[src/rtl/axi4_lite_arb2_if.sv]
// ----------------------------------------------------------------------------
// axi4_lite_if
// AXI4-Lite channel bundle used by axi4_lite_arb2 and its environment.
//   Parameters : AXI_ALEN (address width), AXI_DLEN (data width, strobe = /8)
//   Modport M  : master view  (drives AW/W/AR valid+payload, B/R ready)
//   Modport S  : slave view   (drives AW/W/AR ready, B/R valid+payload)
// ----------------------------------------------------------------------------
interface axi4_lite_if #(
    parameter int AXI_ALEN = 64,
    parameter int AXI_DLEN = 64
) ();
    localparam int STRB_W = AXI_DLEN / 8;

    logic                awvalid;
    logic                awready;
    logic [AXI_ALEN-1:0] awaddr;
    logic [2:0]          awprot;

    logic                wvalid;
    logic                wready;
    logic [AXI_DLEN-1:0] wdata;
    logic [STRB_W-1:0]   wstrb;

    logic                bvalid;
    logic                bready;
    logic [1:0]          bresp;

    logic                arvalid;
    logic                arready;
    logic [AXI_ALEN-1:0] araddr;
    logic [2:0]          arprot;

    logic                rvalid;
    logic                rready;
    logic [AXI_DLEN-1:0] rdata;
    logic [1:0]          rresp;

    modport M (
        output awvalid, awaddr, awprot, wvalid, wdata, wstrb, bready,
               arvalid, araddr, arprot, rready,
        input  awready, wready, bvalid, bresp, arready, rvalid, rdata, rresp
    );

    modport S (
        input  awvalid, awaddr, awprot, wvalid, wdata, wstrb, bready,
               arvalid, araddr, arprot, rready,
        output awready, wready, bvalid, bresp, arready, rvalid, rdata, rresp
    );
endinterface

[src/rtl/axi4_lite_arb2.sv]
// ----------------------------------------------------------------------------
// axi4_lite_arb2
// Two-master to one-slave AXI4-Lite arbiter. One complete transaction
// (address, data, response) is in flight at a time; the winner's channels are
// forwarded to the shared slave and the other master is held off.
//   clk     : system clock, rising edge
//   rstn    : asynchronous active-low reset
//   s0, s1  : upstream ports (arbiter is the slave), master 0 / master 1
//   m       : downstream port to the shared slave (arbiter is the master)
//   o_grant : one-hot current owner, 2'b00 when idle
//   o_busy  : high whenever the FSM is not IDLE
// Build option:
//   ARB_FIXED_PRIO_EN : master 0 always wins a tie; no last-winner register.
//                       Undefined (default): round-robin between the masters.
// ----------------------------------------------------------------------------
module axi4_lite_arb2 #(
    parameter int AXI_ALEN = 64,
    parameter int AXI_DLEN = 64
) (
    input  logic          clk,
    input  logic          rstn,
    axi4_lite_if.S        s0,
    axi4_lite_if.S        s1,
    axi4_lite_if.M        m,
    output logic [1:0]    o_grant,
    output logic          o_busy
);
    localparam int STRB_W = AXI_DLEN / 8;

    typedef enum logic [2:0] {
        IDLE,
        W_ADDR,
        W_RESP,
        R_ADDR,
        R_DATA
    } state_e;

    state_e state_q, state_d;
    logic   owner_q, owner_d;
    logic   aw_done_q, aw_done_d;
    logic   w_done_q, w_done_d;
`ifndef ARB_FIXED_PRIO_EN
    logic   last_q, last_d;
`endif

    // Request decode and arbitration
    logic wreq0, wreq1, req0, req1;
    logic win, win_wreq;

    assign wreq0 = s0.awvalid | s0.wvalid;
    assign wreq1 = s1.awvalid | s1.wvalid;
    assign req0  = wreq0 | s0.arvalid;
    assign req1  = wreq1 | s1.arvalid;

    always_comb begin
        win = 1'b0;
        if (req0 && req1) begin
`ifdef ARB_FIXED_PRIO_EN
            win = 1'b0;
`else
            win = ~last_q;
`endif
        end else begin
            win = req1;
        end
        win_wreq = win ? wreq1 : wreq0;
    end

    // Selected upstream master; payload follows s0 while idle
    logic                sel;
    logic                sel_awvalid, sel_wvalid, sel_bready, sel_arvalid, sel_rready;
    logic [AXI_ALEN-1:0] sel_awaddr, sel_araddr;
    logic [2:0]          sel_awprot, sel_arprot;
    logic [AXI_DLEN-1:0] sel_wdata;
    logic [STRB_W-1:0]   sel_wstrb;

    assign sel = (state_q == IDLE) ? 1'b0 : owner_q;

    always_comb begin
        sel_awvalid = sel ? s1.awvalid : s0.awvalid;
        sel_awaddr  = sel ? s1.awaddr  : s0.awaddr;
        sel_awprot  = sel ? s1.awprot  : s0.awprot;
        sel_wvalid  = sel ? s1.wvalid  : s0.wvalid;
        sel_wdata   = sel ? s1.wdata   : s0.wdata;
        sel_wstrb   = sel ? s1.wstrb   : s0.wstrb;
        sel_bready  = sel ? s1.bready  : s0.bready;
        sel_arvalid = sel ? s1.arvalid : s0.arvalid;
        sel_araddr  = sel ? s1.araddr  : s0.araddr;
        sel_arprot  = sel ? s1.arprot  : s0.arprot;
        sel_rready  = sel ? s1.rready  : s0.rready;
    end

    // Downstream valids depend only on registered state and upstream valids,
    // never on m-side readies.
    logic aw_hs, w_hs, b_hs, ar_hs, r_hs;
    assign aw_hs = m.awvalid & m.awready;
    assign w_hs  = m.wvalid  & m.wready;
    assign b_hs  = m.bvalid  & m.bready;
    assign ar_hs = m.arvalid & m.arready;
    assign r_hs  = m.rvalid  & m.rready;

    // Next-state logic
    always_comb begin
        state_d   = state_q;
        owner_d   = owner_q;
        aw_done_d = aw_done_q;
        w_done_d  = w_done_q;
`ifndef ARB_FIXED_PRIO_EN
        last_d    = last_q;
`endif
        unique case (state_q)
            IDLE: begin
                if (req0 || req1) begin
                    owner_d = win;
                    state_d = win_wreq ? W_ADDR : R_ADDR;
                end
            end
            W_ADDR: begin
                aw_done_d = aw_done_q | aw_hs;
                w_done_d  = w_done_q  | w_hs;
                if (aw_done_d && w_done_d) begin
                    aw_done_d = 1'b0;
                    w_done_d  = 1'b0;
                    state_d   = W_RESP;
                end
            end
            W_RESP: begin
                if (b_hs) begin
                    state_d = IDLE;
`ifndef ARB_FIXED_PRIO_EN
                    last_d  = owner_q;
`endif
                end
            end
            R_ADDR: begin
                if (ar_hs) state_d = R_DATA;
            end
            R_DATA: begin
                if (r_hs) begin
                    state_d = IDLE;
`ifndef ARB_FIXED_PRIO_EN
                    last_d  = owner_q;
`endif
                end
            end
            default: state_d = IDLE;
        endcase
    end

    // Channel forwarding
    logic aw_fwd, w_fwd;
    assign aw_fwd = (state_q == W_ADDR) && !aw_done_q;
    assign w_fwd  = (state_q == W_ADDR) && !w_done_q;

    always_comb begin
        m.awvalid  = aw_fwd && sel_awvalid;
        m.awaddr   = sel_awaddr;
        m.awprot   = sel_awprot;
        m.wvalid   = w_fwd && sel_wvalid;
        m.wdata    = sel_wdata;
        m.wstrb    = sel_wstrb;
        m.bready   = (state_q == W_RESP) && sel_bready;
        m.arvalid  = (state_q == R_ADDR) && sel_arvalid;
        m.araddr   = sel_araddr;
        m.arprot   = sel_arprot;
        m.rready   = (state_q == R_DATA) && sel_rready;

        s0.awready = aw_fwd && !owner_q && m.awready;
        s1.awready = aw_fwd &&  owner_q && m.awready;
        s0.wready  = w_fwd  && !owner_q && m.wready;
        s1.wready  = w_fwd  &&  owner_q && m.wready;
        s0.bvalid  = (state_q == W_RESP) && !owner_q && m.bvalid;
        s1.bvalid  = (state_q == W_RESP) &&  owner_q && m.bvalid;
        s0.arready = (state_q == R_ADDR) && !owner_q && m.arready;
        s1.arready = (state_q == R_ADDR) &&  owner_q && m.arready;
        s0.rvalid  = (state_q == R_DATA) && !owner_q && m.rvalid;
        s1.rvalid  = (state_q == R_DATA) &&  owner_q && m.rvalid;

        s0.bresp   = m.bresp;
        s1.bresp   = m.bresp;
        s0.rdata   = m.rdata;
        s1.rdata   = m.rdata;
        s0.rresp   = m.rresp;
        s1.rresp   = m.rresp;
    end

    assign o_busy  = (state_q != IDLE);
    assign o_grant = o_busy ? (owner_q ? 2'b10 : 2'b01) : 2'b00;

    always_ff @(posedge clk or negedge rstn) begin
        if (!rstn) begin
            state_q   <= IDLE;
            owner_q   <= 1'b0;
            aw_done_q <= 1'b0;
            w_done_q  <= 1'b0;
`ifndef ARB_FIXED_PRIO_EN
            last_q    <= 1'b1;
`endif
        end else begin
            state_q   <= state_d;
            owner_q   <= owner_d;
            aw_done_q <= aw_done_d;
            w_done_q  <= w_done_d;
`ifndef ARB_FIXED_PRIO_EN
            last_q    <= last_d;
`endif
        end
    end
endmodule

[src/flat_wrapper.sv]
// flat-port wrapper written by rule: the top's interface ports become plain ports
module axi4_lite_arb2_flat 
#(
    parameter int AXI_ALEN = 64,
    parameter int AXI_DLEN = 64
)
  (clk, rstn, o_grant, o_busy, s0_awvalid, s0_awaddr, s0_awprot, s0_wvalid, s0_wdata, s0_wstrb, s0_bready, s0_arvalid, s0_araddr, s0_arprot, s0_rready, s0_awready, s0_wready, s0_bvalid, s0_bresp, s0_arready, s0_rvalid, s0_rdata, s0_rresp, s1_awvalid, s1_awaddr, s1_awprot, s1_wvalid, s1_wdata, s1_wstrb, s1_bready, s1_arvalid, s1_araddr, s1_arprot, s1_rready, s1_awready, s1_wready, s1_bvalid, s1_bresp, s1_arready, s1_rvalid, s1_rdata, s1_rresp, m_awvalid, m_awaddr, m_awprot, m_wvalid, m_wdata, m_wstrb, m_bready, m_arvalid, m_araddr, m_arprot, m_rready, m_awready, m_wready, m_bvalid, m_bresp, m_arready, m_rvalid, m_rdata, m_rresp);
  axi4_lite_if #(.AXI_ALEN(AXI_ALEN), .AXI_DLEN(AXI_DLEN)) s0_i ();
  axi4_lite_if #(.AXI_ALEN(AXI_ALEN), .AXI_DLEN(AXI_DLEN)) s1_i ();
  axi4_lite_if #(.AXI_ALEN(AXI_ALEN), .AXI_DLEN(AXI_DLEN)) m_i ();
  input  logic clk;
  input  logic rstn;
  output logic [1:0] o_grant;
  output logic o_busy;
  input wire logic [$bits(s0_i.awvalid)-1:0] s0_awvalid;
  input wire logic [$bits(s0_i.awaddr)-1:0] s0_awaddr;
  input wire logic [$bits(s0_i.awprot)-1:0] s0_awprot;
  input wire logic [$bits(s0_i.wvalid)-1:0] s0_wvalid;
  input wire logic [$bits(s0_i.wdata)-1:0] s0_wdata;
  input wire logic [$bits(s0_i.wstrb)-1:0] s0_wstrb;
  input wire logic [$bits(s0_i.bready)-1:0] s0_bready;
  input wire logic [$bits(s0_i.arvalid)-1:0] s0_arvalid;
  input wire logic [$bits(s0_i.araddr)-1:0] s0_araddr;
  input wire logic [$bits(s0_i.arprot)-1:0] s0_arprot;
  input wire logic [$bits(s0_i.rready)-1:0] s0_rready;
  output wire logic [$bits(s0_i.awready)-1:0] s0_awready;
  output wire logic [$bits(s0_i.wready)-1:0] s0_wready;
  output wire logic [$bits(s0_i.bvalid)-1:0] s0_bvalid;
  output wire logic [$bits(s0_i.bresp)-1:0] s0_bresp;
  output wire logic [$bits(s0_i.arready)-1:0] s0_arready;
  output wire logic [$bits(s0_i.rvalid)-1:0] s0_rvalid;
  output wire logic [$bits(s0_i.rdata)-1:0] s0_rdata;
  output wire logic [$bits(s0_i.rresp)-1:0] s0_rresp;
  input wire logic [$bits(s1_i.awvalid)-1:0] s1_awvalid;
  input wire logic [$bits(s1_i.awaddr)-1:0] s1_awaddr;
  input wire logic [$bits(s1_i.awprot)-1:0] s1_awprot;
  input wire logic [$bits(s1_i.wvalid)-1:0] s1_wvalid;
  input wire logic [$bits(s1_i.wdata)-1:0] s1_wdata;
  input wire logic [$bits(s1_i.wstrb)-1:0] s1_wstrb;
  input wire logic [$bits(s1_i.bready)-1:0] s1_bready;
  input wire logic [$bits(s1_i.arvalid)-1:0] s1_arvalid;
  input wire logic [$bits(s1_i.araddr)-1:0] s1_araddr;
  input wire logic [$bits(s1_i.arprot)-1:0] s1_arprot;
  input wire logic [$bits(s1_i.rready)-1:0] s1_rready;
  output wire logic [$bits(s1_i.awready)-1:0] s1_awready;
  output wire logic [$bits(s1_i.wready)-1:0] s1_wready;
  output wire logic [$bits(s1_i.bvalid)-1:0] s1_bvalid;
  output wire logic [$bits(s1_i.bresp)-1:0] s1_bresp;
  output wire logic [$bits(s1_i.arready)-1:0] s1_arready;
  output wire logic [$bits(s1_i.rvalid)-1:0] s1_rvalid;
  output wire logic [$bits(s1_i.rdata)-1:0] s1_rdata;
  output wire logic [$bits(s1_i.rresp)-1:0] s1_rresp;
  output wire logic [$bits(m_i.awvalid)-1:0] m_awvalid;
  output wire logic [$bits(m_i.awaddr)-1:0] m_awaddr;
  output wire logic [$bits(m_i.awprot)-1:0] m_awprot;
  output wire logic [$bits(m_i.wvalid)-1:0] m_wvalid;
  output wire logic [$bits(m_i.wdata)-1:0] m_wdata;
  output wire logic [$bits(m_i.wstrb)-1:0] m_wstrb;
  output wire logic [$bits(m_i.bready)-1:0] m_bready;
  output wire logic [$bits(m_i.arvalid)-1:0] m_arvalid;
  output wire logic [$bits(m_i.araddr)-1:0] m_araddr;
  output wire logic [$bits(m_i.arprot)-1:0] m_arprot;
  output wire logic [$bits(m_i.rready)-1:0] m_rready;
  input wire logic [$bits(m_i.awready)-1:0] m_awready;
  input wire logic [$bits(m_i.wready)-1:0] m_wready;
  input wire logic [$bits(m_i.bvalid)-1:0] m_bvalid;
  input wire logic [$bits(m_i.bresp)-1:0] m_bresp;
  input wire logic [$bits(m_i.arready)-1:0] m_arready;
  input wire logic [$bits(m_i.rvalid)-1:0] m_rvalid;
  input wire logic [$bits(m_i.rdata)-1:0] m_rdata;
  input wire logic [$bits(m_i.rresp)-1:0] m_rresp;
  assign s0_i.awvalid = s0_awvalid;
  assign s0_i.awaddr = s0_awaddr;
  assign s0_i.awprot = s0_awprot;
  assign s0_i.wvalid = s0_wvalid;
  assign s0_i.wdata = s0_wdata;
  assign s0_i.wstrb = s0_wstrb;
  assign s0_i.bready = s0_bready;
  assign s0_i.arvalid = s0_arvalid;
  assign s0_i.araddr = s0_araddr;
  assign s0_i.arprot = s0_arprot;
  assign s0_i.rready = s0_rready;
  assign s0_awready = s0_i.awready;
  assign s0_wready = s0_i.wready;
  assign s0_bvalid = s0_i.bvalid;
  assign s0_bresp = s0_i.bresp;
  assign s0_arready = s0_i.arready;
  assign s0_rvalid = s0_i.rvalid;
  assign s0_rdata = s0_i.rdata;
  assign s0_rresp = s0_i.rresp;
  assign s1_i.awvalid = s1_awvalid;
  assign s1_i.awaddr = s1_awaddr;
  assign s1_i.awprot = s1_awprot;
  assign s1_i.wvalid = s1_wvalid;
  assign s1_i.wdata = s1_wdata;
  assign s1_i.wstrb = s1_wstrb;
  assign s1_i.bready = s1_bready;
  assign s1_i.arvalid = s1_arvalid;
  assign s1_i.araddr = s1_araddr;
  assign s1_i.arprot = s1_arprot;
  assign s1_i.rready = s1_rready;
  assign s1_awready = s1_i.awready;
  assign s1_wready = s1_i.wready;
  assign s1_bvalid = s1_i.bvalid;
  assign s1_bresp = s1_i.bresp;
  assign s1_arready = s1_i.arready;
  assign s1_rvalid = s1_i.rvalid;
  assign s1_rdata = s1_i.rdata;
  assign s1_rresp = s1_i.rresp;
  assign m_awvalid = m_i.awvalid;
  assign m_awaddr = m_i.awaddr;
  assign m_awprot = m_i.awprot;
  assign m_wvalid = m_i.wvalid;
  assign m_wdata = m_i.wdata;
  assign m_wstrb = m_i.wstrb;
  assign m_bready = m_i.bready;
  assign m_arvalid = m_i.arvalid;
  assign m_araddr = m_i.araddr;
  assign m_arprot = m_i.arprot;
  assign m_rready = m_i.rready;
  assign m_i.awready = m_awready;
  assign m_i.wready = m_wready;
  assign m_i.bvalid = m_bvalid;
  assign m_i.bresp = m_bresp;
  assign m_i.arready = m_arready;
  assign m_i.rvalid = m_rvalid;
  assign m_i.rdata = m_rdata;
  assign m_i.rresp = m_rresp;
  axi4_lite_arb2 #(.AXI_ALEN(AXI_ALEN), .AXI_DLEN(AXI_DLEN)) u_core (.clk(clk), .rstn(rstn), .s0(s0_i), .s1(s1_i), .m(m_i), .o_grant(o_grant), .o_busy(o_busy));
endmodule
[config.mk]
export PLATFORM = asap7
export DESIGN_NAME = axi4_lite_arb2_flat
export DESIGN_NICKNAME = d
export VERILOG_FILES = /design/src/rtl/axi4_lite_arb2_if.sv /design/src/rtl/axi4_lite_arb2.sv /design/src/flat_wrapper.sv
export SDC_FILE = /design/constraint.sdc
export NUM_CORES = 1
export LEC_CHECK = 0
export BUFFER_PORTS_ARGS = -buffer_cell BUFx2_ASAP7_75t_R
export CAP_MARGIN = 10
export CELL_PAD_IN_SITES_DETAIL_PLACEMENT = 2
export CELL_PAD_IN_SITES_GLOBAL_PLACEMENT = 2
export CORE_AREA = 1.5 1.5 27.9 28.1
export CORNER = TC
export DETAILED_ROUTE_END_ITERATION = 8
export DIE_AREA = 0 0 29.4 29.6
export GPL_TIMING_DRIVEN = 0
export HOLD_SLACK_MARGIN = 8.0
export PLACE_DENSITY_LB_ADDON = 0.05
export SYNTH_ARGS = -nofsm -noshare
export SYNTH_HDL_FRONTEND = slang
export SYNTH_SLANG_ARGS = --single-unit
[constraint.sdc]
# times in ps, capacitances in fF
create_clock -name clk -period 335 [get_ports clk]
set_clock_uncertainty 20 [all_clocks]
set_input_delay 83.75 -clock clk [delete_from_list [all_inputs] [get_ports clk]]
set_output_delay 83.75 -clock clk [all_outputs]
set_load 1 [all_outputs]
[asap7_excerpts/config.mk]
# Some lines of asap7/config.mk
# The design's config.mk overrides what is set with ?=.
export DONT_USE_CELLS          = *x1p*_ASAP7* *xp*_ASAP7*
export DONT_USE_CELLS          += SDF* ICG*
export MIN_ROUTING_LAYER       ?= M2
export MIN_CLK_ROUTING_LAYER   ?= M4
export MAX_ROUTING_LAYER       ?= M7
[asap7_excerpts/tech.lef]
# Some lines of asap7/lef/asap7_tech_1x_201209.lef
LAYER M1
  TYPE ROUTING ;
  DIRECTION VERTICAL ;
  PITCH 0.036 ;
  WIDTH 0.018 ;
END M1
LAYER M2
  TYPE ROUTING ;
  DIRECTION HORIZONTAL ;
  WIDTH 0.018 ;
  PITCH 0.045 0.036 ;
END M2
LAYER M3
  TYPE ROUTING ;
  DIRECTION VERTICAL ;
  PITCH 0.036 ;
  WIDTH 0.018 ;
END M3
LAYER M4
  TYPE ROUTING ;
  DIRECTION HORIZONTAL ;
  PITCH 0.048 ;
  WIDTH 0.024 ;
END M4
LAYER M5
  TYPE ROUTING ;
  DIRECTION VERTICAL ;
  PITCH 0.048 ;
  WIDTH 0.024 ;
END M5
LAYER M6
  TYPE ROUTING ;
  DIRECTION HORIZONTAL ;
  PITCH 0.064 ;
  WIDTH 0.032 ;
END M6
LAYER M7
  TYPE ROUTING ;
  DIRECTION VERTICAL ;
  PITCH 0.064 ;
  WIDTH 0.032 ;
  TYPE ROUTING ;
  DIRECTION VERTICAL ;
END M7
# Some lines of asap7/lef/asap7sc7p5t_28_R_1x_220121a.lef
SITE asap7sc7p5t
  CLASS CORE ;
  SIZE 0.054 BY 0.270 ;
END asap7sc7p5t
[asap7_excerpts/setRC.tcl]
# Some lines of asap7/setRC.tcl
# kohm/um and fF/um, for estimates until the routed wires are extracted.
set_layer_rc -layer M2 -resistance 4.62311E-02 -capacitance 1.84542E-01
set_layer_rc -layer M3 -resistance 3.63251E-02 -capacitance 1.53955E-01
set_layer_rc -layer M4 -resistance 2.03083E-02 -capacitance 1.89434E-01
set_layer_rc -layer M5 -resistance 1.93005E-02 -capacitance 1.71593E-01
set_layer_rc -layer M6 -resistance 1.18619E-02 -capacitance 1.76146E-01
set_layer_rc -layer M7 -resistance 1.25311E-02 -capacitance 1.47030E-01
set_wire_rc -signal -resistance 3.23151E-02 -capacitance 1.73323E-01
set_wire_rc -clock -resistance 5.13971E-02 -capacitance 1.44549E-01
[asap7_excerpts/cells.lib]
/* Excerpt of the cell library that the flow read, with its values unchanged. It holds, for a
   selection of cell families, the type with the most instances after synthesis (run 1). It also
   covers part of the worst setup path after synthesis (run 1). Delay tables are given for some arcs
   of that path. All files have the units and conditions of the first. Everything else is left out.
   */
/* asap7/lib/NLDM/asap7sc7p5t_AO_RVT_TT_nldm_211120.lib.gz */
library (asap7sc7p5t_AO_RVT_TT_nldm_211120) {
  delay_model : table_lookup;
  capacitive_load_unit (1,ff);
  leakage_power_unit : "1pW";
  time_unit : "1ps";
  voltage_unit : "1V";
  input_threshold_pct_fall : 50;
  input_threshold_pct_rise : 50;
  nom_temperature : 25;
  nom_voltage : 0.7;
  output_threshold_pct_fall : 50;
  output_threshold_pct_rise : 50;
  slew_lower_threshold_pct_fall : 10;
  slew_lower_threshold_pct_rise : 10;
  slew_upper_threshold_pct_fall : 90;
  slew_upper_threshold_pct_rise : 90;
  operating_conditions (PVT_0P7V_25C) {
    process : 1;
    temperature : 25;
    voltage : 0.7;
  }
  cell (AO21x1_ASAP7_75t_R) {
    area : 0.08748;
    leakage_power () {
      value : 121.333;
    }
    pin (Y) {
      direction : output;
      function : "(A1 * A2) + (B)";
    }
    pin (A1) {
      direction : input;
      capacitance : 0.556025;
    }
    pin (A2) {
      direction : input;
      capacitance : 0.57002;
    }
    pin (B) {
      direction : input;
      capacitance : 0.570737;
    }
  }
}
/* asap7/lib/NLDM/asap7sc7p5t_INVBUF_RVT_TT_nldm_220122.lib.gz */
library (asap7sc7p5t_INVBUF_RVT_TT_nldm_211120) {
  lu_table_template (delay_template_7x7_x1) {
    variable_1 : input_net_transition;
    variable_2 : total_output_net_capacitance;
  }
  cell (BUFx2_ASAP7_75t_R) {
    area : 0.0729;
    leakage_power () {
      value : 136.426;
    }
    pin (Y) {
      direction : output;
      function : "A";
    }
    pin (A) {
      direction : input;
      capacitance : 0.534279;
    }
  }
  cell (BUFx3_ASAP7_75t_R) {
    area : 0.08748;
    pin (Y) {
      direction : output;
      function : "A";
      timing () {
        related_pin : "A";
        timing_sense : positive_unate;
        timing_type : combinational;
        cell_fall (delay_template_7x7_x1) {
          index_1 ("5, 10, 20, 40, 80, 160, 320");
          index_2 ("1.44, 2.88, 5.76, 11.52, 23.04, 46.08, 92.16");
          values ( \
            "16.6395, 18.8667, 22.6254, 29.2754, 41.9648, 67.0208, 116.975", \
            "18.3329, 20.5664, 24.3236, 30.9962, 43.6936, 68.7655, 118.733", \
            "22.0225, 24.2364, 27.9728, 34.4761, 47.1618, 72.2073, 122.171", \
            "28.2286, 30.5576, 34.4179, 41.1153, 53.6814, 78.6843, 128.637", \
            "36.802, 39.3076, 43.3931, 50.3196, 63.009, 88.0221, 137.98", \
            "48.5232, 51.374, 55.7983, 62.9923, 75.8811, 100.929, 150.946", \
            "64.3952, 67.6884, 72.6856, 80.5673, 93.6845, 118.575, 168.232" \
          );
        }
      }
    }
    pin (A) {
      direction : input;
      capacitance : 0.62959;
    }
  }
  cell (INVx1_ASAP7_75t_R) {
    area : 0.04374;
    leakage_power () {
      value : 51.1588;
    }
    pin (Y) {
      direction : output;
      function : "!A";
    }
    pin (A) {
      direction : input;
      capacitance : 0.619928;
    }
  }
}
/* asap7/lib/NLDM/asap7sc7p5t_SIMPLE_RVT_TT_nldm_211120.lib.gz */
library (asap7sc7p5t_SIMPLE_RVT_TT_nldm_211120) {
  lu_table_template (delay_template_7x7_x1) {
    variable_1 : input_net_transition;
    variable_2 : total_output_net_capacitance;
  }
  cell (AND2x2_ASAP7_75t_R) {
    area : 0.08748;
    leakage_power () {
      value : 149.786;
    }
    pin (Y) {
      direction : output;
      function : "(A * B)";
      timing () {
        related_pin : "B";
        timing_sense : positive_unate;
        timing_type : combinational;
        cell_fall (delay_template_7x7_x1) {
          index_1 ("5, 10, 20, 40, 80, 160, 320");
          index_2 ("1.44, 2.88, 5.76, 11.52, 23.04, 46.08, 92.16");
          values ( \
            "19.0076, 22.1021, 27.4, 37.0981, 55.9564, 93.4625, 168.359", \
            "20.6979, 23.8095, 29.1045, 38.8141, 57.6798, 95.1968, 170.106", \
            "24.3725, 27.4639, 32.7735, 42.4365, 61.305, 98.8263, 173.737", \
            "30.8326, 34.0313, 39.3245, 49.0644, 67.8802, 105.382, 180.273", \
            "39.9316, 43.3393, 48.9381, 58.8166, 77.7734, 115.191, 190.062", \
            "52.7046, 56.5145, 62.5248, 72.6568, 91.5942, 129.17, 203.843", \
            "70.514, 74.9035, 81.5415, 92.181, 111.274, 148.692, 223.792" \
          );
        }
      }
    }
    pin (A) {
      direction : input;
      capacitance : 0.483326;
    }
    pin (B) {
      direction : input;
      capacitance : 0.526322;
    }
  }
  cell (NAND2x1_ASAP7_75t_R) {
    area : 0.08748;
    leakage_power () {
      value : 91.2355;
    }
    pin (Y) {
      direction : output;
      function : "(!A) + (!B)";
    }
    pin (A) {
      direction : input;
      capacitance : 0.990183;
    }
    pin (B) {
      direction : input;
      capacitance : 0.990331;
    }
  }
}
Yosys cells after proc, flatten, opt, wreduce, memory -nomap -nowiden
Index checks and enable logic that the tools add are counted.
{"block": "word_totals", "reg_bits": 7, "inputBits": 497, "output_inout_bits": 360, "word_cells": 93}
{"block": "op_classes", "n_eq_ne": 9, "muxes": 28, "bitwise": 12, "reduce_logical": 39}
{"operator": "64-bit 2-to-1 mux", "n": 3}
{"operator": "1-bit logical AND", "n": 29}
{"operator": "3-bit 2-to-1 mux", "n": 7}
{"operator": "3-bit one-hot mux with 5 select lines", "n": 1}
{"operator": "1-bit 2-to-1 mux", "n": 12}
{"operator": "8-bit 2-to-1 mux", "n": 1}
{"operator": "2-bit by 1-bit != test with 1-bit output, second input constant", "n": 4}
{"operator": "3-bit by 2-bit equality test with 1-bit output, second input constant", "n": 2}
{"operator": "2-bit 2-to-1 mux", "n": 3}
{"operator": "1-bit OR", "n": 6}
{"operator": "1-bit bitwise AND", "n": 5}
{"operator": "5-bit AND reduction", "n": 1}
{"operator": "3-bit by 1-bit equality test with 1-bit output, second input constant", "n": 1}
{"operator": "3-bit equality test, second input constant", "n": 1}
{"operator": "1-bit zero test", "n": 3}
{"operator": "3-bit zero test", "n": 1}
{"operator": "3-bit AND reduction", "n": 1}
{"operator": "3-bit nonzero test", "n": 1}
{"operator": "2-bit != test, second input constant", "n": 1}
{"operator": "1-bit one-hot mux with 2 select lines", "n": 1}
{"operator": "2-bit AND reduction", "n": 1}
{"operator": "2-bit nonzero test", "n": 1}
{"operator": "1-bit logical OR", "n": 1}
{"operator": "1-bit NOT", "n": 1}

Logic depth before layout (Yosys ltp)
Gate-level depths: netlist (run 1).
{"block": "depth", "word_depth": 9, "ltp_mapped": 8, "ltp_nobuf": 6}

Least setup slack after synthesis (run 1)
OpenSTA, ideal clock, no wires.
{"block": "synth_timing", "kind": "register to output", "from": "reg u_core.state_q[2]", "to": "out m_araddr[52]", "t_arrival_ps": 245.4, "t_required_ps": 231.2, "slack_ps": -14.2, "stages_incl_launch_ff": 7, "path_buffers": 3, "cell_sequence": "DFFASRHQNx1 AO31x2 BUFx3 BUFx2 BUFx2 AND2x2 AO21x1"}
{"block": "synth_between", "elab_chain_len": 3}
{"item": "from (decl)", "line_no": "axi4_lite_arb2.sv:38", "text": "state_e state_q, state_d;"}
{"item": "from (signal assigned)", "line_no": "axi4_lite_arb2.sv:200", "text": "state_q <= state_d;"}
{"item": "3-bit zero test", "line_no": "axi4_lite_arb2.sv:77", "text": "assign sel = (state_q == IDLE) ? 1'b0 : owner_q;"}
{"item": "1-bit 2-to-1 mux", "line_no": "axi4_lite_arb2.sv:77"}
{"item": "64-bit 2-to-1 mux", "line_no": "axi4_lite_arb2.sv:88", "text": "sel_araddr = sel ? s1.araddr : s0.araddr;"}
{"item": "to (decl)", "line_no": "flat_wrapper.sv:61", "text": "output wire logic [$bits(m_i.araddr)-1:0] m_araddr;"}
Every way passes these cells.

Final worst setup path (run 1)
{"block": "layout_timing", "from": "reg u_core.state_q[1]", "to": "out m_wdata[24]"}
{"block": "layout_between", "elab_chain_len": 3}
{"item": "3-bit zero test", "line_no": "axi4_lite_arb2.sv:77"}
{"item": "1-bit 2-to-1 mux", "line_no": "axi4_lite_arb2.sv:77"}
{"item": "64-bit 2-to-1 mux", "line_no": "axi4_lite_arb2.sv:84", "text": "sel_wdata = sel ? s1.wdata : s0.wdata;"}
{"item": "to (decl)", "line_no": "flat_wrapper.sv:57", "text": "output wire logic [$bits(m_i.wdata)-1:0] m_wdata;"}
Every way passes these cells.

Use of the excerpt's cells after synthesis (run 1)
{"lib_cell": "AND2x2", "n": 216, "total_area_um2": 18.896}
{"lib_cell": "AO21x1", "n": 213, "total_area_um2": 18.633}
{"lib_cell": "BUFx2", "n": 183, "total_area_um2": 13.341}
{"lib_cell": "INVx1", "n": 13, "total_area_um2": 0.569}
{"lib_cell": "NAND2x1", "n": 11, "total_area_um2": 0.962}
{"lib_cell": "BUFx3", "n": 2, "total_area_um2": 0.175}
{"lib_cell": "other types (22)", "n": 60, "total_area_um2": 8.544}
{"lib_cell": "all cells", "n": 698, "total_area_um2": 61.119}

Slew, load and delay along the worst setup path after synthesis (run 1)
OpenSTA, ideal clock, no wires.
{"block": "synth_launch", "kind": "register to output", "launch_clk_at_ps": 0.0}
{"lib_cell": "DFFASRHQNx1", "pins": "CLK->QN", "edges": "rise->fall", "input_slew_ps": 0.0, "fanout": 7, "load_fF": 5.11, "cell_delay_ps": 75.9}
{"lib_cell": "AO31x2", "pins": "A2->Y", "edges": "fall->fall", "input_slew_ps": 52.3, "fanout": 6, "load_fF": 4.21, "cell_delay_ps": 34.8}
{"lib_cell": "BUFx3", "pins": "A->Y", "edges": "fall->fall", "input_slew_ps": 18.9, "fanout": 10, "load_fF": 5.34, "cell_delay_ps": 27.0}
{"lib_cell": "BUFx2", "pins": "A->Y", "edges": "fall->fall", "input_slew_ps": 16.7, "fanout": 10, "load_fF": 5.34, "cell_delay_ps": 30.1}
{"lib_cell": "BUFx2", "pins": "A->Y", "edges": "fall->fall", "input_slew_ps": 22.4, "fanout": 10, "load_fF": 5.26, "cell_delay_ps": 31.9}
{"lib_cell": "AND2x2", "pins": "B->Y", "edges": "fall->fall", "input_slew_ps": 22.2, "fanout": 1, "load_fF": 0.57, "cell_delay_ps": 23.2}
{"lib_cell": "AO21x1", "pins": "B->Y", "edges": "fall->fall", "input_slew_ps": 7.2, "fanout": 1, "load_fF": 1.00, "cell_delay_ps": 22.6}
{"block": "synth_capture", "t_arrival_ps": 245.4, "t_required_ps": 231.2, "slack_ps": -14.2}

==> metrics.md, run 1 <==
| Metric | Value |
|---|---|
| Nets | about 2.0k |
| Final HPWL DP | 6.070 mm |
| Worst-Skew Late Latency | about 42 ps |
| Switch Pwr | between 900 and 1000 uW |
| Vias in the first global route | 10.37k |
| CTS max path bufs | 2 |
| Min cycle time layout | between 300 and 400 ps |
| Worst setup SP type | flip-flop |
| Row Count | just under 100 |
| Die Wd | approximately 29 um |
| WL/cell | 3.723 um |
| Vias | 10.19k |
| First-pass DRT Iterations | 4 |
| I/O Buffers | between 700 and 800 |
| Gr ovfl total | 0 |
| Clk sink count | 7 |
| Yosys cell types | 28 |
| Htree depth | 1 |
| CP required | around 230 ps |
| Setup ws final | -60.75 ps |
| Sequential Power Share | 0.021 |
| 1st-iter DRT viols | roughly 100 |
| Final Hold Vio Count | 0 |
| Type of destination of the critical path | output port |
| Mapped Area | just over 60 sq um |
| Internal power | roughly 1600 uW |
| Vias per cell | about 5.7 |
| PnR Total Power | 2530 uW |
| Critical Path Fanout Max | 8 |
| Clock share of power | 0.017 |
| Die Y | about 30 um |
| Routability cong. | roughly 0.58 |
| Area delta synth->final | 140.5% |
| Normalized max-slew margin | 0.8202 |
| Critical path class | flip-flop to output port |
| Global-route wire length before repair | around 8.4 mm |
| DRC viols | 0 |
| Final Core Density | 0.2108 |
| Proportion of layout cells with a drive suffix above 1 | 0.8187 |
| Root Driver | BUFx8 |
| Slew Viols, Final | 0 |
| Min-Delay Path Class | input port to asynchronous set/reset pin |
| Switching fraction of total power | 0.3855 |
| RSZ-0062 raised after global routing | yes |
| Wirelength, routed | approximately 6.6 mm |
| Slowest CP cell | DFFASRHQNx1 |
| Failing checks | negative setup slack |
| Gr usage total | 0.08475 |
| Max-capacitance violation count | 0 |
| Synth Instances | ~700 |
| Placed inst area | 126.5 sq um |
| VDD IR-drop max | between 3 and 4 mV |
| I/O pin count | between 800 and 900 |
| CP cell instances | BUFx6f -> AO31x2 -> BUFx12f -> BUFx12f -> BUFx12f -> AND2x2 -> AO21x1 -> BUFx3 |
| Yosys reg bits | 7 |
| Diode count | 0 |
| Final period util | 1.181 |
| Leak | about 0.15 uW |
| Syn. warnings | 1 |
| Most used cell, CP | BUFx12f |
| Status | complete, but fails checks |
| Worst Tran Pin Value | roughly 58 ps |
| CTS Hold Bufs | 0 |
| Clock transition at the registers of the reported paths | 10 ps |
| Arrival @ worst endpoint | between 200 and 300 ps |
| Crit path largest cell delay | 58 ps |
| CTS tree | built |
| Power density cells | about 17000 mW/mm^2 |
| Max Fclk | 2527 MHz |
| Syn avg cell area | approximately 0.09 sq um |
| Largest net degree at the start of global routing | 11 |
| Cts bufs inserted | 3 |
| Final setup violation count | 222 |
| Core Region | between 600 and 700 sq um |
| Register area share after synthesis | 0.04342 |
| Buf+Inv Stages, Crit Path | 5 |
| CP top delay family | buffers and inverters |
| Final Cell Area | ~150 sq um |
| Initial Utilization | 0.08765 |
| Number of routed nets with antenna violations | 0 |
| Logic pwr share | 0.962 |
| Die area | 870.2 sq um |
==> layout by cell type, fill, tap and decap left out, types with 2 or more instances in the layout <==
| master | synthesis | layout |
|---|---|---|
| INVx3 | 0 | 2 |
| AND4x1 | 5 | 5 |
| OR2x2 | 4 | 4 |
| AND2x2 | 216 | 129 |
| BUFx3 | 2 | 186 |
| AND3x1 | 12 | 9 |
| AND3x4 | 1 | 4 |
| AO21x1 | 213 | 213 |
| OR3x1 | 4 | 4 |
| INVx2 | 0 | 2 |
| BUFx8 | 0 | 3 |
| INVx1 | 13 | 9 |
| NAND2x1 | 11 | 10 |
| AND2x4 | 1 | 88 |
| OAI21x1 | 4 | 4 |
| BUFx12f | 0 | 37 |
| OA21x2 | 2 | 2 |
| BUFx4f | 0 | 2 |
| BUFx6f | 2 | 27 |
| NOR2x1 | 6 | 5 |
| TIEHIx1 | 1 | 7 |
| BUFx2 | 183 | 767 |
| AOI21x1 | 2 | 2 |
| DFFASRHQNx1 | 7 | 7 |
==> cells in the mapped netlist <==
| master | instances | area share |
|---|---|---|
| NOR2x1 | 6 | 0.0086 |
| AND2x2 | 216 | 0.31 |
| INVx1 | 13 | 0.0093 |
| OR2x2 | 4 | 0.0057 |
| OAI21x1 | 4 | 0.0076 |
| AND2x4 | 1 | 0.0024 |
| OA211x2 | 1 | 0.0019 |
| OR3x1 | 4 | 0.0057 |
| BUFx3 | 2 | 0.0029 |
| OA221x2 | 1 | 0.0038 |
| TIEHIx1 | 1 | 0.00072 |
| AO32x1 | 1 | 0.0019 |
| OAI22x1 | 1 | 0.0024 |
| AO21x2 | 1 | 0.0017 |
| OR5x1 | 1 | 0.0019 |
| AND3x1 | 12 | 0.017 |
| NAND3x1 | 1 | 0.0026 |
| OA21x2 | 2 | 0.0033 |
| AO21x1 | 213 | 0.30 |
| DFFASRHQNx1 | 7 | 0.043 |
| BUFx6f | 2 | 0.0048 |
| AND3x4 | 1 | 0.0033 |
| BUFx2 | 183 | 0.22 |
| AO31x2 | 1 | 0.0038 |
| NAND3x2 | 1 | 0.0048 |
| NAND2x1 | 11 | 0.016 |
| AND4x1 | 5 | 0.0083 |
| AOI21x1 | 2 | 0.0038 |
==> kinds of logic after synthesis <==
kind of cell / Yosys count / share of synthesized area
simple gates: 263 / 0.3855
compound gates: 227 / 0.3352
buf+inv: 200 / 0.2352
flops: 7 / 0.04342
other cells: 1 / 0.0007156
==> timing repair <==
item,CTS,global route
gates cloned,9,12
gates resized for setup,306,136
setup buffers,22,3
endpoints found under the hold margin,0,0
setup endpoints to repair,222,223
pin swaps,6,0
==> layout make-up <==
cell class	count	area, sq um
Inverter	13	0.6561
Clock buffer	4	0.5978
Fill cell	3901	550.3
Timing Repair Buffer	832	66.79
Sequential cell	7	2.654
Tie cell	7	0.3062
Buffer	186	19.20
Multi-Input combinational cell	490	49.59
Tap cell	246	7.173
==> sequential cells by signal, summed over array words and instances, names as in the netlist <==
| signal | cells |
|---|---|
| u_core.state_q | 3 |
| u_core.aw_done_q | 1 |
| u_core.last_q | 1 |
| u_core.owner_q | 1 |
| u_core.w_done_q | 1 |
==> power by group through the flow <==
| stage | clock network [uW] | logic (uW) | registers (uW) |
|---|---|---|---|
| 3_3_place_gp | 0 | 1830 | 56.9 |
| 6_report | 44.2 | 2430 | 53.1 |
| 3_5_place_dp | 0 | 1820 | 57.2 |
| 5_1_grt | 46.0 | 2570 | 54.5 |
| 4_1_cts | 44.7 | 2300 | 52.7 |
| 2_1_floorplan | 0 | 1060 | 54.4 |
==> metrics by stage <==
step	cells	TNS (ps)	worst slack (ps)	hold WS, ps
6_report	1785	-11584	-60.75	20.32
5_1_grt	1785	-13921	-70.97	21.19
3_5_place_dp	1738	-10815	-70.08	51.28
3_3_place_gp	1738	-10187	-65.21	51.17
4_1_cts	1773	-12632	-64.93	20.58
2_1_floorplan	704	-8.010	-0.4005	37.08
==> routing by layer <==
layer  track usage  wire length (um)
M2          0.1430              2025
M3          0.1376              2346
M4         0.08273              1258
M5         0.06304               998
M6        0.002033                17
M7               0                 0
==> final timing paths <==
kind,from,to,slack [ps],cells past startpoint
min reg2reg,u_core.aw_done_q,u_core.aw_done_q,51,1
min,rstn,u_core.w_done_q,20,1
max,u_core.state_q[1],m_wdata[24],-61,8
min in group clk,s1_arvalid,u_core.state_q[2],51,3
max reg2reg,u_core.state_q[1],u_core.state_q[0],6,8
max in group asynchronous,rstn,u_core.last_q,247,1
Power figures use the tool's default switching activity.
==> run 2, diff against run 1 <==
--- a/constraint.sdc
+++ b/constraint.sdc
@@ -5,2 +5,2 @@
 set_output_delay 83.75 -clock clk [all_outputs]
-set_load 1 [all_outputs]
+set_load 0.5 [all_outputs]
==> run 2 against run 1 <==
Effect of this change:
- the flow still finishes with violations (negative setup slack)
- via count grew 0.40%
- register-to-register slack is essentially flat
- cell area grew 2.7%
==> metrics.md, run 2 (synthesized netlist as in run 1, its figures left out) <==
| Metric | Value |
|---|---|
| Status | complete, but fails checks |
| Failing checks | negative setup slack |
| Min-Delay Path Class | input port to asynchronous set/reset pin |
| Core Region | 697.3 sq um (unchanged) |
| Proportion of layout cells with a drive suffix above 1 | 0.8212 (+0.002462) |
| I/O pin count | 857 (unchanged) |
| Routability cong. | 0.5828 (unchanged) |
| Cts bufs inserted | 3 (unchanged) |
| First-pass DRT Iterations | 4 (unchanged) |
| WL/cell | 3.743 um (+0.54%) |
| Root Driver | BUFx8 |
| Final HPWL DP | 6.070 mm (unchanged) |
| Slew Viols, Final | 0 (unchanged) |
| Max-capacitance violation count | 0 (unchanged) |
| Max reg flops | 3 (unchanged) |
| CP required | 231 ps (about the same) |
| Normalized max-slew margin | 0.8052 (-0.01502) |
| Switching fraction of total power | 0.3639 (-0.02170) |
| Final setup violation count | 223 (+0.45%) |
| Die Wd | 29.40 um (unchanged) |
| Setup ws final | -59.75 ps (+1.003 ps) |
| Die area | 870.2 sq um (unchanged) |
| Gr ovfl total | 0 (unchanged) |
| Min cycle time layout | 394.7 ps (-1.003 ps) |
| Filler instances | 3902 (+0.026%) |
| Vias | 10.23k (+0.40%) |
| Sequential Power Share | 0.021 (about the same) |
| Max Fclk | 2533 MHz (+0.25%) |
| Largest net degree at the start of global routing | 11 (unchanged) |
| Vias in the first global route | 10.37k (-0.029%) |
| Clk sink count | 7 (unchanged) |
| Critical path class | flip-flop to output port |
| Die Y | 29.60 um (unchanged) |
| CTS Hold Bufs | 0 (unchanged) |
| Wirelength, routed | 6.718 mm (+1.1%) |
| Power density cells | 17060 mW/mm^2 (-0.88%) |
| Critical Path Fanout Max | 8 (unchanged) |
| Leading cell types in the layout, fill and taps excluded | 758 x BUFx2, 213 x AO21x1, 201 x BUFx3 |
| Gr usage total | 0.08464 (-0.0001088) |
| Diode count | 0 (unchanged) |
| Row Count | 98 (unchanged) |
| Most common cell after layout, fill and taps aside | BUFx2 |
| Clock transition at the registers of the reported paths | 10 ps (about the same) |
| Worst-Skew Late Latency | 42 ps (about the same) |
| Nets | 2047 (+0.49%) |
| CTS max path bufs | 2 (unchanged) |
| 1st-iter DRT viols | 92 (-7.1%) |
| Global-route wire length before repair | 8.417 mm (-0.14%) |
| Logic pwr share | 0.962 (about the same) |
| Leak | 0.1529 uW (+4.4%) |
| Clock share of power | 0.017 (about the same) |
| Final Hold Vio Count | 0 (unchanged) |
| Area delta synth->final | 147.0% |
| I/O Buffers | 788 (unchanged) |
| Reg with most FFs | u_core.state_q |
| Setup WS pre-CTS | -68.94 ps (+1.144 ps) |
| DRC viols | 0 (unchanged) |
| Final Core Density | 0.2165 (+0.005750) |
| Htree depth | 1 (unchanged) |
| Final period util | 1.178 (-0.002995) |
| Switch Pwr | 937.2 uW (-3.9%) |
| Vias per cell | 5.700 (-0.16%) |
| Worst setup SP type | flip-flop |
| Internal power | 1638 uW (+5.4%) |
| Arrival @ worst endpoint | 291 ps (about the same) |
| CTS tree | built |
| Type of destination of the critical path | output port |
| FF-to-FF setup slack | 7 ps (about the same) |
| RSZ-0062 raised after global routing | yes |
| VDD IR-drop max | 2.670 mV (-25%) |
| Initial Utilization | 0.08765 (unchanged) |
| Hold slack | 20.20 ps (-0.1215 ps) |
| Number of routed nets with antenna violations | 0 (unchanged) |
| Worst Tran Pin Value | 62.34 ps (+4.805 ps) |
## run 2: worst max-delay path: stages (launching register included)
cell and delay (ps):
DFFASRHQNx1 58, BUFx6f 23, AO31x2 29, BUFx12f 26
BUFx12f 24, BUFx6f 20, AND2x2 19, AO21x1 21
BUFx3 19
## run 2: area by class of cell
type | count | area, sq um | area share
Clock buffer | 4 | 0.5978 | 0.003959
Inverter | 13 | 0.6707 | 0.004442
Multi-Input combinational cell | 490 | 51.57 | 0.3416
Sequential cell | 7 | 2.654 | 0.01758
Buffer | 185 | 19.42 | 0.1286
Tie cell | 7 | 0.3062 | 0.002028
Tap cell | 246 | 7.173 | 0.04751
Timing Repair Buffer | 843 | 68.58 | 0.4543
## run 2: through the flow
| step | setup TNS, ps | total power [uW] | instance area [sq um] | std cells |
|---|---|---|---|---|
| after CTS | -12662 | 2228 | 138.2 | 1771 |
| after floorplan | 0 | 1043 | 61.88 | 704 |
| after global routing | -14026 | 2718 | 151.0 | 1795 |
| after global placement | -9948 | 1811 | 126.5 | 1738 |
| final | -11570 | 2576 | 151.0 | 1795 |
| after detailed placement | -10576 | 1799 | 126.5 | 1738 |
## run 2: repair_timing
item                       4_1_cts  5_1_grt
hold endpoints to repair         0        0
setup endpoints to repair      222      223
pin swaps                        8       12
setup buffers                   22       13
resized for setup              243      257
cloned                           7       16
## run 2: worst paths after layout
kind                                    from                end  depth (start not counted)
hold reg to reg             u_core.aw_done_q   u_core.aw_done_q                          1
setup / recovery           u_core.state_q[1]        m_wdata[57]                          8
min in group clk                  s1_arvalid  u_core.state_q[2]                          3
max in group asynchronous               rstn      u_core.last_q                          1
setup reg to reg           u_core.state_q[1]  u_core.state_q[0]                          8
hold / removal                          rstn    u_core.w_done_q                          1
## run 2: power groups by stage
stage	clock network (uW)	logic, uW	registers (uW)
after floorplan	0	988	54.4
after global placement	0	1750	56.9
after detailed placement	0	1740	57.2
after CTS	44.7	2130	52.7
after global routing	46.2	2620	55.0
final	44.1	2480	53.7
## run 2: per-layer routing
layer	up-vias	track usage	part of all wire	wire [um]
M6	4	0.002033	0.0024	16
M2	4782	0.1432	0.30	2034
M1	3853	-	-	-
M4	539	0.08282	0.19	1273
M3	1048	0.1365	0.36	2400
M7	-	0	0	0
M5	6	0.06346	0.15	993
==> run 3, diff against run 2 <==
- SKIP_CTS_REPAIR_TIMING: unset -> 1
==> run 3 against run 2 <==
Effect of this change:
- the flow still finishes with violations (negative setup slack)
- critical endpoint unchanged
- critical path depth is the same
- clock power is essentially flat
- flip-flop and latch count is the same
- cell count shrank 1.6%
- first-iteration DRC count grew 30%
- via count shrank 1.6%
- critical path type unchanged
- cell area shrank 12%
==> metrics.md, run 3 (synthesized netlist as in run 1, its figures left out) <==
| Metric | Value |
|---|---|
| Status | complete, but fails checks |
| Failing checks | negative setup slack |
| Slew Viols, Final | 0 (unchanged) |
| Area occupied by multi-input gates | 44.45 sq um (-14%) |
| Setup ws final | -67.31 ps (-7.558 ps) |
| CTS tree | built |
| Filler instances | 3901 (-0.026%) |
| Total negative slack | -12997 ps (-1427 ps) |
| Final HPWL DP | 6.070 mm (unchanged) |
| Min cycle time layout | 402.3 ps (+7.558 ps) |
| Type of destination of the critical path | output port |
| Critical Path Fanout Max | 10 (+2) |
| RSZ-0062 raised after global routing | yes |
| Register area | 2.654 sq um (unchanged) |
| Most common cell after layout, fill and taps aside | BUFx2 |
| Htree depth | 1 (unchanged) |
| Max-capacitance violation count | 0 (unchanged) |
| Nets | 2018 (-1.4%) |
| Max Fclk | 2486 MHz (-1.9%) |
| CTS max path bufs | 2 (unchanged) |
| Clk sink count | 7 (unchanged) |
| Worst-Skew Late Latency | 42 ps (about the same) |
| Routability cong. | 0.5828 (unchanged) |
| Largest net degree at the start of global routing | 11 (unchanged) |
| Diode count | 0 (unchanged) |
| Final period util | 1.201 (+0.02256) |
| Gr usage total | 0.08347 (-0.001174) |
| WL/cell | 3.689 um (-1.4%) |
| Worst setup SP type | flip-flop |
| Final Core Density | 0.1910 (-0.02553) |
| Critical path class | flip-flop to output port |
| Root Driver | BUFx8 |
| Leak | 0.1205 uW (-21%) |
| Hold slack | 20.22 ps (+0.01900 ps) |
| Reg with most FFs | u_core.state_q |
| Reg-to-reg endpoint | u_core.state_q[0] |
| Die area | 870.2 sq um (unchanged) |
| Normalized max-slew margin | 0.8203 (+0.01511) |
| Vias in the first global route | 10.11k (-2.5%) |
| I/O pin count | 857 (unchanged) |
| Initial Utilization | 0.08765 (unchanged) |
| Die Wd | 29.40 um (unchanged) |
| Row Count | 98 (unchanged) |
| FF-to-FF setup slack | 3 ps (-3 ps) |
| Proportion of layout cells with a drive suffix above 1 | 0.8112 (-0.009991) |
| Leading cell types in the layout, fill and taps excluded | 922 x BUFx2, 213 x AO21x1, 209 x AND2x2 |
| Min-Delay Path Class | input port to asynchronous set/reset pin |
| Final Hold Vio Count | 0 (unchanged) |
| Vias per cell | 5.700 (about the same) |
| 1st-iter DRT viols | 120 (+30%) |
| Core Region | 697.3 sq um (unchanged) |
| Power density cells | 15040 mW/mm^2 (-12%) |
| Worst Tran Pin Value | 57.50 ps (-4.836 ps) |
| DRC viols | 0 (unchanged) |
| Wirelength, routed | 6.514 mm (-3.0%) |
| Gr ovfl total | 0 (unchanged) |
| Max reg flops | 3 (unchanged) |
| Number of routed nets with antenna violations | 0 (unchanged) |
| R2r startpoint | u_core.state_q[0] |
| Clock transition at the registers of the reported paths | 10 ps (about the same) |
| Vias | 10.07k (-1.6%) |
| R2R depth | 8 (unchanged) |
| I/O Buffers | 788 (unchanged) |
| Final setup violation count | 222 (-0.45%) |
| Cts bufs inserted | 3 (unchanged) |
| CP required | 231 ps (about the same) |
| Arrival @ worst endpoint | 299 ps (+8 ps) |
| VDD IR-drop max | 2.137 mV (-20%) |
| Area delta synth->final | 117.9% |
| First-pass DRT Iterations | 4 (unchanged) |
| Global-route wire length before repair | 8.295 mm (-1.4%) |
| Die Y | 29.60 um (unchanged) |
[run 3: metrics by stage]
step	instance area [sq um]	power [uW]	setup WS (ps)	std cells
CTS	127.1	1847	-114.2	1742
floorplan	61.88	1043	1.718	704
finish	133.2	2003	-67.31	1766
global route	133.2	2138	-79.62	1766
global placement	126.5	1811	-64.09	1738
detailed placement	126.5	1799	-68.94	1738
[run 3: cell type report]
class | instances | share of cell area
tie | 7 | 0.002299
buffer | 187 | 0.1283
inverter | 13 | 0.004379
clock buffer | 4 | 0.004489
timing repair buffer | 812 | 0.4529
tap | 246 | 0.05386
sequential | 7 | 0.01993
multi-input combinational | 490 | 0.3338
[run 3: worst max path at each step]
stage,startpoint,endpoint
final,u_core.owner_q,m_wdata[57]
after global routing,u_core.state_q[1],m_wdata[17]
after CTS,u_core.state_q[0],m_awaddr[24]
after detailed placement,u_core.state_q[0],m_awaddr[24]
after global placement,u_core.state_q[0],m_awaddr[24]
after floorplan,u_core.state_q[2],m_awaddr[17]
[run 3: power by group]
part	total, uW	internal [uW]	leakage, uW	switching, uW
Combinational	1900	1130	0.118	777
Clock	43.9	33.1	0.000784	10.8
Sequential	54.2	40.7	0.00118	13.5
[run 3: critical path: stages, from the launching register on]
cell and delay [ps]:
DFFASRHQNx1 58, BUFx6f 23, AO31x2 30, BUFx6f 29, BUFx6f 25, BUFx6f 22
AND2x2 20, AO21x1 21, BUFx2 22
[run 3: per-layer routing]
metal  vias to the layer above  wire (um)  global-route usage
M7                           -          0                   0
M1                        3794          -                   -
M6                           4         17            0.002033
M5                          12        996             0.06396
M3                        1040       2258              0.1320
M2                        4673       1963              0.1416
M4                         544       1279             0.08339
